--- src/rtl/ldm_writeback_sequencer_pkg.sv ---
`default_nettype none
// ============================================================================
//  Module      : ldm_writeback_sequencer_pkg
//  Description : Shared definitions for the block-load writeback sequencer:
//                FSM state encoding, word size and register defaults.
//  Revision    : 1.0 - initial release
// ============================================================================
package ldm_writeback_sequencer_pkg;

  localparam int DEF_DATA_W   = 32;
  localparam int DEF_NUM_REGS = 16;
  localparam int DEF_ADDR_W   = 4;

  // Bytes per memory word; the base register moves by this much per load.
  localparam int WORD_BYTES = 4;

  // R0 is hardwired to zero, so writes to it are suppressed.
  localparam logic [DEF_ADDR_W-1:0] REG_ZERO = 4'd0;

  typedef enum logic [1:0] {
    ST_IDLE = 2'd0,
    ST_LOAD = 2'd1,
    ST_WB   = 2'd2,
    ST_DONE = 2'd3
  } state_e;

endpackage
`default_nettype wire

--- src/rtl/ldm_writeback_sequencer_lsb_priority_encoder.sv ---
`default_nettype none
// ============================================================================
//  Module      : lsb_priority_encoder
//  Description : Combinational index of the lowest set bit of a vector, with
//                a flag for the all-zero case. Shared with the decode stage.
//  Revision    : 1.0 - initial release
// ============================================================================
module lsb_priority_encoder #(
  parameter int N = 16,
  parameter int W = 4
) (
  input  logic [N-1:0] vec_i,
  output logic [W-1:0] idx_o,
  output logic         none_o
);

  // Scan from the top down so the lowest set bit is the last one to win.
  always_comb begin
    idx_o  = '0;
    none_o = 1'b1;
    for (int i = N - 1; i >= 0; i--) begin
      if (vec_i[i]) begin
        idx_o  = W'(i);
        none_o = 1'b0;
      end
    end
  end

endmodule
`default_nettype wire

--- src/rtl/ldm_writeback_sequencer.sv ---
`default_nettype none
// ============================================================================
//  Module      : ldm_writeback_sequencer
//  Description : Writeback-stage sequencer for block loads. Takes one memory
//                word per listed register, writes registers in ascending
//                order, then optionally writes back the updated base.
//  Revision    : 1.0 - initial release
// ============================================================================
module ldm_writeback_sequencer
  import ldm_writeback_sequencer_pkg::*;
#(
  parameter int DATA_W   = DEF_DATA_W,
  parameter int NUM_REGS = DEF_NUM_REGS,
  parameter int ADDR_W   = DEF_ADDR_W
) (
  input  logic                clk,
  input  logic                reset_n,
  input  logic                cmd_valid,
  output logic                cmd_ready,
  input  logic [NUM_REGS-1:0] cmd_reg_list,
  input  logic [ADDR_W-1:0]   cmd_base_reg,
  input  logic [DATA_W-1:0]   cmd_base_value,
  input  logic                cmd_writeback,
  input  logic                cmd_up,
  input  logic                mem_valid,
  output logic                mem_ready,
  input  logic [DATA_W-1:0]   mem_data,
  output logic                reg_write_en,
  output logic [ADDR_W-1:0]   write_reg_addr,
  output logic [DATA_W-1:0]   write_data,
  output logic                busy,
  output logic                done
);

  localparam int CNT_W = $clog2(NUM_REGS + 1);

  state_e                state_q, state_d;
  logic [NUM_REGS-1:0]   list_q, list_d;
  logic [ADDR_W-1:0]     base_reg_q, base_reg_d;
  logic [DATA_W-1:0]     base_val_q, base_val_d;
  logic                  wb_q, wb_d;
  logic                  up_q, up_d;
  logic                  skip_wb_q, skip_wb_d;
  logic [CNT_W-1:0]      count_q, count_d;

  logic                  cmd_ready_q, cmd_ready_d;
  logic                  mem_ready_q, mem_ready_d;
  logic                  busy_q, busy_d;
  logic                  done_q, done_d;
  logic                  we_q, we_d;
  logic [ADDR_W-1:0]     waddr_q, waddr_d;
  logic [DATA_W-1:0]     wdata_q, wdata_d;

  logic [ADDR_W-1:0]     low_idx;
  logic                  list_none;
  logic [NUM_REGS-1:0]   list_clr;
  logic [CNT_W-1:0]      pop_cnt;
  logic [DATA_W-1:0]     offset;
  logic [DATA_W-1:0]     wb_value;

  lsb_priority_encoder #(
    .N (NUM_REGS),
    .W (ADDR_W)
  ) u_lsb_enc (
    .vec_i  (list_q),
    .idx_o  (low_idx),
    .none_o (list_none)
  );

  assign list_clr = list_q & ~(NUM_REGS'(1) << low_idx);
  assign offset   = DATA_W'(count_q) * DATA_W'(WORD_BYTES);
  assign wb_value = up_q ? (base_val_q + offset) : (base_val_q - offset);

  // Number of registers named by the incoming command.
  always_comb begin
    pop_cnt = '0;
    for (int i = 0; i < NUM_REGS; i++) begin
      pop_cnt = pop_cnt + CNT_W'(cmd_reg_list[i]);
    end
  end

  // Next-state, command latching and registered-output computation.
  always_comb begin
    state_d    = state_q;
    list_d     = list_q;
    base_reg_d = base_reg_q;
    base_val_d = base_val_q;
    wb_d       = wb_q;
    up_d       = up_q;
    skip_wb_d  = skip_wb_q;
    count_d    = count_q;
    we_d       = 1'b0;
    waddr_d    = waddr_q;
    wdata_d    = wdata_q;

    case (state_q)
      ST_IDLE: begin
        if (cmd_valid && cmd_ready_q) begin
          list_d     = cmd_reg_list;
          base_reg_d = cmd_base_reg;
          base_val_d = cmd_base_value;
          wb_d       = cmd_writeback;
          up_d       = cmd_up;
          count_d    = pop_cnt;
          // A base register that is also loaded keeps the loaded value.
          skip_wb_d  = cmd_reg_list[cmd_base_reg];
          if (cmd_reg_list != '0) begin
            state_d = ST_LOAD;
          end else if (cmd_writeback) begin
            state_d = ST_WB;
          end else begin
            state_d = ST_DONE;
          end
        end
      end
      ST_LOAD: begin
        if (mem_valid && mem_ready_q && !list_none) begin
          list_d = list_clr;
          if (low_idx != ADDR_W'(REG_ZERO)) begin
            we_d    = 1'b1;
            waddr_d = low_idx;
            wdata_d = mem_data;
          end
          if (list_clr == '0) begin
            state_d = (wb_q && !skip_wb_q) ? ST_WB : ST_DONE;
          end
        end
      end
      ST_WB: begin
        if (base_reg_q != ADDR_W'(REG_ZERO)) begin
          we_d    = 1'b1;
          waddr_d = base_reg_q;
          wdata_d = wb_value;
        end
        state_d = ST_DONE;
      end
      default: begin
        state_d = ST_IDLE;
      end
    endcase

    cmd_ready_d = (state_d == ST_IDLE);
    mem_ready_d = (state_d == ST_LOAD);
    busy_d      = (state_d != ST_IDLE);
    done_d      = (state_d == ST_DONE);
  end

  // State, latched command and output registers; reset abandons any command.
  always_ff @(posedge clk or negedge reset_n) begin
    if (!reset_n) begin
      state_q     <= ST_IDLE;
      list_q      <= '0;
      base_reg_q  <= '0;
      base_val_q  <= '0;
      wb_q        <= 1'b0;
      up_q        <= 1'b0;
      skip_wb_q   <= 1'b0;
      count_q     <= '0;
      cmd_ready_q <= 1'b1;
      mem_ready_q <= 1'b0;
      busy_q      <= 1'b0;
      done_q      <= 1'b0;
      we_q        <= 1'b0;
      waddr_q     <= '0;
      wdata_q     <= '0;
    end else begin
      state_q     <= state_d;
      list_q      <= list_d;
      base_reg_q  <= base_reg_d;
      base_val_q  <= base_val_d;
      wb_q        <= wb_d;
      up_q        <= up_d;
      skip_wb_q   <= skip_wb_d;
      count_q     <= count_d;
      cmd_ready_q <= cmd_ready_d;
      mem_ready_q <= mem_ready_d;
      busy_q      <= busy_d;
      done_q      <= done_d;
      we_q        <= we_d;
      waddr_q     <= waddr_d;
      wdata_q     <= wdata_d;
    end
  end

  assign cmd_ready      = cmd_ready_q;
  assign mem_ready      = mem_ready_q;
  assign busy           = busy_q;
  assign done           = done_q;
  assign reg_write_en   = we_q;
  assign write_reg_addr = waddr_q;
  assign write_data     = wdata_q;

endmodule
`default_nettype wire

--- config.mk ---
export PLATFORM = asap7
export DESIGN_NAME = ldm_writeback_sequencer
export DESIGN_NICKNAME = d
export VERILOG_FILES = /design/src/rtl/ldm_writeback_sequencer_pkg.sv /design/src/rtl/ldm_writeback_sequencer_lsb_priority_encoder.sv /design/src/rtl/ldm_writeback_sequencer.sv
export SDC_FILE = /design/constraint.sdc
export NUM_CORES = 1
export LEC_CHECK = 0
export BUFFER_PORTS_ARGS = -buffer_cell BUFx4_ASAP7_75t_R
export CORE_ASPECT_RATIO = 2
export CORE_MARGIN = 1.2
export CORE_UTILIZATION = 40
export CORNER = TC
export CTS_CLUSTER_DIAMETER = 30
export DETAILED_ROUTE_END_ITERATION = 8
export GPL_TIMING_DRIVEN = 0
export RECOVER_POWER = 50
export SLEW_MARGIN = 20
export SYNTH_ARGS = -nofsm -noshare
export SYNTH_HDL_FRONTEND = slang
export SYNTH_SLANG_ARGS = --single-unit
export TNS_END_PERCENT = 1
--- constraint.sdc ---
# times in ps, capacitances in fF
create_clock -name clk -period 570 [get_ports clk]
set_input_delay 28.5 -clock clk [delete_from_list [all_inputs] [get_ports clk]]
set_output_delay 28.5 -clock clk [all_outputs]
set_load 0.5 [all_outputs]
==> impl_metrics.toml, run 1 <==
[grt]
grt-ovfl-total = 0
grt_pass1_wl_um = 4430
grt_max_degree = 104
track_usage_pct = 10.2
first_global_vias = 8102

[sta]
rsz0062_at_grt = "yes"
max_freq_ghz = 1.70
min_period_ps = 590
slew-limit-headroom_pct = 33.2
setup_slack_ps = -19.9
fin_skew_ps = 4.12
hold_violations = 0
hold_slack_ps = 2.84
tightestPinTransition_ps = 214
post-route-period-util_pct = 103
slew_viol_final = 0
setup_viol = 6

[final_layout]
n_antenna_cell = 0
final_common_cell = "BUFx4"
drive_above_1_share_pct = 38.7
area_growth_pct = 27.1
nNetsFinal = 1211
final_cell_area_um2 = 137
final_cell_mix = "128 x BUFx4, 127 x AO21x1, 103 x DFFASRHQNx1, 103 x TIEHIx1, 92 x INVx1"

[pwr]
p_per_area_nw_per_um2 = 6560
total_leakage_power_nw = 118
share_comb_of_total_power_pct = 51.9
p_seq_share_pct = 31.8
switching_share_pct = 37.1
p_int_mw = 0.567
pwr-share-clk_pct = 16.3
totalPowerFinal_mw = 0.901
p_sw_mw = 0.334
vdd_drop_max_mv = 2.90

[die]
die-area_um2 = 360
die_x_um = 14.0
initial_core_util_pct = 40.7
ios = 131
die_y_um = 25.6
core_area_um2 = 265
rows = 85

[worst_setup_path]
worstSetupPathType = "reg2reg"
path_max_fanout = 4
critPathLaunchType = "register"
endpoint_kind = "register"
cp.arrival_ps = 632
worst_ep_required_time_ps = 612

[clock_tree]
clkTransAtPathRegs_ps = 21
cts_max_level = 3
numClockSinks = 103
cts_tree = "built"
numCtsBuffers = 9
clock_latency_ps = 60
clockBufferDepth = 2
ctsRootBufferMaster = "BUFx8"

[run]
maxCapViolations = 0

[placed_design]
dp_hpwl_um = 2440
gp_congestion = 0.571
io_buffers = 128
placement.cell_area_um2 = 131

[run_status]
status = "complete, but fails checks"
failed_checks = "setup timing"

[yosys]
ys_types = 44
yosysSeqAreaShare_pct = 36.1
syn_inst = 811
async_flop_share_pct = 100
synth_area_um2 = 108
ys_warn_count = 1
synth_ff_type = "DFFASRHQNx1"
avgSynthCellArea_um2 = 0.133
synth-seq-cells = 103

[drt]
wl_per_cell_um = 2.34
vias = 8609
drc_errors = 0
via_per_inst = 6.71
firstDrtPassIters = 4
routed_wl_um = 3000
ant_nets = 0
dr.first_iter.drc_count = 202

[hold_path]
hold_class = "in2reg"
area by class of cell:
class | count | area [µm²]
clock buffers | 10 | 1.78
clock inverters | 6 | 0.525
repair buffers | 185 | 17.5
plain buffers | 55 | 4.24
well taps | 170 | 4.96
fillers | 1526 | 128
inverters | 93 | 4.08
flip-flops and latches | 103 | 39.0
multi-input cells | 558 | 60.6
tie cells | 103 | 4.51
Yosys cell counts (2+ instances only):
cell type / instances / area (µm²)
AO21x1: 128 / 11.2
DFFASRHQNx1: 103 / 39.0
INVx1: 92 / 4.02
BUFx2: 52 / 3.79
NOR2x1: 46 / 4.02
XNOR2x2: 46 / 7.38
NAND2x1: 41 / 3.59
OA211x2: 41 / 4.78
AND3x1: 27 / 2.36
AND2x2: 26 / 2.27
OA21x2: 24 / 2.45
OR3x1: 24 / 2.10
AOI21x1: 22 / 2.57
OR4x1: 21 / 2.14
AND4x1: 17 / 1.74
OAI21x1: 16 / 1.87
FAx1: 13 / 2.65
OR2x2: 10 / 0.875
XOR2x2: 8 / 1.28
AO22x1: 7 / 0.919
AND5x1: 6 / 0.700
AO32x1: 6 / 0.700
AND2x4: 3 / 0.437
AO31x2: 3 / 0.700
BUFx6f: 3 / 0.437
MAJx2: 3 / 0.394
OR5x1: 3 / 0.350
AO211x2: 2 / 0.467
AO221x1: 2 / 0.292
OA22x2: 2 / 0.292
critical path, stage by stage (launching register included):
cell and delay, ps:
DFFASRHQNx1 70, BUFx3 29, AND2x4 20, OR2x2 23, XNOR2x2 33, MAJx2 29, FAx1 27, FAx1 42
AND4x1 47, OA31x2 34, AO21x1 26, AO211x2 32, AO32x1 36, AO32x1 27, AO21x1 23, XNOR2x2 38
NAND2x1 11, AO22x1 25
what timing repair did:
action | CTS | global route
gates cloned | 0 | 0
endpoints found under the hold margin | 33 | 16
endpoints found under the setup margin | 14 | 12
hold buffers | 33 | 4
resized for setup | 3 | 1
setup buffers | 15 | 3
pin swaps | 16 | 14
kinds of logic after synthesis:
family	share of synthesized area, %
other	0.0405
DFF	36.1
adders and majority gates	2.82
xor gates and xnor gates	8.18
and+or+nand+nor	19.6
AOI/OAI and AO/OA	25.4
buffers and inverters	7.77
metrics by stage:
stage / util [%] / TNS, ps / instances / setup WS [ps]
after floorplan: - / -139 / 913 / -51.5
after global placement: 49.2 / -495 / 1211 / -98.5
after detailed placement: 49.2 / -552 / 1211 / -103
after CTS: 51.5 / -184 / 1275 / -35.9
after global routing: 51.8 / -168 / 1283 / -34.0
final: 51.8 / -74.1 / 1283 / -19.9
sequential cells by signal, indices dropped and copies added (netlist names):
name	flops
cmd_ready	1
up_q	1
base_val_q	32
skip_wb_q	1
count_q	5
busy	1
state_q	2
mem_ready	1
wb_q	1
reg_write_en	1
write_reg_addr	4
write_data	32
base_reg_q	4
done	1
list_q	16
power groups by stage:
| stage | registers [mW] | logic, mW | clock network, mW |
|---|---|---|---|
| after floorplan | 0.286 | 0.328 | 0 |
| after detailed placement | 0.293 | 0.449 | 0 |
| after CTS | 0.286 | 0.467 | 0.149 |
| after global routing | 0.289 | 0.489 | 0.154 |
| final | 0.286 | 0.468 | 0.147 |
| after global placement | 0.292 | 0.447 | 0 |
routing by layer:
layer	vias to the layer above	part of all wire (%)	routed length (µm)	global-route usage, %
M6	0	0	0	0
M7	-	0	0	0
M2	4885	30	896	16.9
M4	87	5.0	151	1.98
M1	3250	-	-	-
M3	387	61	1830	26.1
M5	0	4.2	125	3.62
worst paths after layout:
check / from / end / slack (ps) / cells after the start
max: count_q[0]$_DFFE_PN0P_ / write_data[31]$_DFFE_PN0P_ / -20 / 17
min: cmd_reg_list[7] / list_q[7]$_DFFE_PN0P_ / 3 / 2
max reg2reg: count_q[0]$_DFFE_PN0P_ / write_data[31]$_DFFE_PN0P_ / -20 / 17
min reg2reg: skip_wb_q$_DFFE_PN0P_ / skip_wb_q$_DFFE_PN0P_ / 56 / 1
max in group asynchronous: reset_n / cmd_ready$_DFF_PN1_ / 434 / 3
min in group asynchronous: reset_n / list_q[0]$_DFFE_PN0P_ / 14 / 3
No activity file was read; power rests on OpenSTA's default activity.
==> run 2, diff against run 1 <==
--- a/config.mk
+++ b/config.mk
@@ -17,5 +17,7 @@
 export SLEW_MARGIN = 20
 export SYNTH_ARGS = -nofsm -noshare
 export SYNTH_HDL_FRONTEND = slang
+export SYNTH_HIERARCHICAL = 1
+export SYNTH_MINIMUM_KEEP_SIZE = 0
 export SYNTH_SLANG_ARGS = --single-unit
 export TNS_END_PERCENT = 1
==> impl_metrics.toml, run 2 <==
[run_status]
status = "finished clean"

[worst_setup_path]
critPathBufInv = 6
cp.arrival_ps = 559
critPathLaunchType = "input port"
critPathTopFamily = "adder cells"
cpPeakStageDelay_ps = 77
path_max_fanout = 4
worst_ep_required_time_ps = 608
worstPathCellList = "BUFx2 > BUFx4 > INVx1 > FAx1 > INVx1 > FAx1 > INVx1 > FAx1 > INVx1 > FAx1 > AND2x2 > FAx1 > XNOR2x2 > XNOR2x2 > AO21x1"
worstSetupPathType = "in2reg"
cp_slowest_cell = "FAx1"
cpMostUsedCell = "FAx1"
endpoint_kind = "register"

[yosys]
synth_top_area_share_pct = 33.0
synth_area_um2 = 118
yosysSeqAreaShare_pct = 33.0
syn_inst = 923
ys_types = 49
synth-seq-cells = 103
synthTopCellsByArea = "DFFASRHQNx1 33%, AO21x1 7.8%, XNOR2x2 6.4%"
async_flop_share_pct = 100
synth_common_cells = "128 x INVx1, 106 x AO21x1, 103 x DFFASRHQNx1"
avgSynthCellArea_um2 = 0.128
ys_warn_count = 33
synth_ff_type = "DFFASRHQNx1"
synth_top_area_cell = "DFFASRHQNx1"
synth.most_common_cell = "INVx1"

[sta]
slew-limit-headroom_pct = 32.1
setup_viol = 0
max_freq_ghz = 1.92
hold_slack_ps = 3.64
fin_skew_ps = 4.33
post-route-period-util_pct = 91.5
hold_violations = 0
slew_viol_final = 0
min_period_ps = 521
rsz0062_at_grt = "no"
tightestPinTransition_ps = 217
fin_setup_tns_ps = 0

[hold_path]
hold_class = "in2reg"

[die]
die-area_um2 = 389
die_x_um = 14.6
rows = 89
initial_core_util_pct = 40.7
die_y_um = 26.7
core_area_um2 = 291
ios = 131

[clock_tree]
cts_resized = 0
numClockSinks = 103
numCtsBuffers = 9
cts_setup_buffers = 0
cts_max_level = 3
holdBufCountCts = 37
clock_latency_ps = 59
ctsRootBufferMaster = "BUFx8"
clkTransAtPathRegs_ps = 20
clockBufferDepth = 2
cts_tree = "built"

[grt]
track_usage_pct = 10.8
first_global_vias = 9099
grt_max_degree = 44
grt_pass1_wl_um = 5080
grt-ovfl-total = 0

[placed_design]
dp_hpwl_um = 2850
gp_congestion = 0.585
post-place-cells = 1334
io_buffers = 129

[final_layout]
final_cell_mix = "129 x BUFx4, 128 x INVx1, 106 x AO21x1"
area_growth_pct = 23.8
n_antenna_cell = 0
drive_above_1_share_pct = 35.9
final_util_pct = 50.4
n_fill_cell = 1686
final_common_cell = "BUFx4"
final-instance-count-excl-fill = 1390
nNetsFinal = 1308

[drt]
firstDrtPassIters = 4
vias = 9558
ant_nets = 0
dr.first_iter.drc_count = 188
via_per_inst = 6.88
routed_wl_um = 3430
drc_errors = 0
wl_per_cell_um = 2.47

[pwr]
totalPowerFinal_mw = 0.378
vdd_drop_max_mv = 1.12
p_per_area_nw_per_um2 = 2580
total_leakage_power_nw = 141

[run]
maxCapViolations = 0
[run 2: per-layer routing]
| layer | vias up | global-route usage (%) | wire, µm | share of wire [%] |
|---|---|---|---|---|
| M6 | 0 | 0 | 0 | 0 |
| M7 | - | 0 | 0 | 0 |
| M2 | 5397 | 17.9 | 1030 | 30 |
| M3 | 443 | 28.2 | 2110 | 62 |
| M4 | 99 | 1.90 | 171 | 5.0 |
| M1 | 3619 | - | - | - |
| M5 | 0 | 3.15 | 120 | 3.5 |
[run 2: cells by family after synthesis]
logic type | count (synthesis) | share of synthesized area, %
fa+ha+maj | 13 | 2.12
xor+xnor | 54 | 7.37
compound gates | 286 | 26.6
flops | 103 | 33.0
simple gates | 275 | 21.9
buf+inv | 191 | 8.97
other cells | 1 | 0.0370
[run 2: path summary, 6_finish.rpt]
kind | from | endpoint | slack, ps | depth (start not counted)
setup / recovery | cmd_reg_list[7] | count_q[2]$_DFFE_PN0P_ | 49 | 15
hold / removal | cmd_reg_list[0] | list_q[0]$_DFFE_PN0P_ | 4 | 2
setup reg to reg | list_q[11]$_DFFE_PN0P_ | cmd_ready$_DFF_PN1_ | 54 | 14
hold reg to reg | write_data[21]$_DFFE_PN0P_ | write_data[21]$_DFFE_PN0P_ | 57 | 1
max in group asynchronous | reset_n | base_val_q[3]$_DFFE_PN0P_ | 340 | 5
min in group asynchronous | reset_n | reg_write_en$_DFF_PN0_ | 33 | 4
[run 2: area by class of cell]
type | count | area (µm²) | share of cell area [%]
clock inverter | 4 | 0.350 | 0.239
buffer | 61 | 4.88 | 3.33
sequential | 103 | 39.0 | 26.7
clock buffer | 12 | 1.92 | 1.31
inverter | 130 | 5.73 | 3.91
tap | 178 | 5.19 | 3.54
timing repair buffer | 171 | 16.2 | 11.1
multi-input combinational | 628 | 68.6 | 46.9
tie | 103 | 4.51 | 3.08
[run 2: power by group]
group          internal, mW  switching, mW  leakage, nW
sequential            0.147      0.0000248         17.8
combinational        0.0428         0.0424          121
clock                0.0681         0.0772         3.00
total                 0.258          0.120          141
[run 2: through the flow]
step / setup slack, ps / area [µm²]
finish: 48.5 / 147
global route: 28.0 / 147
CTS: 50.0 / 147
detailed placement: 6.59 / 142
global placement: 11.5 / 141
floorplan: 82.9 / 123
[run 2: worst reg2reg max path, delay by kind of cell, from the launching register on]
| kind | cells | stage delay [ps] |
|---|---|---|
| simple gates | 5 | 190 |
| compound gates | 7 | 203 |
| flops | 1 | 65 |
| buf+inv | 2 | 43 |
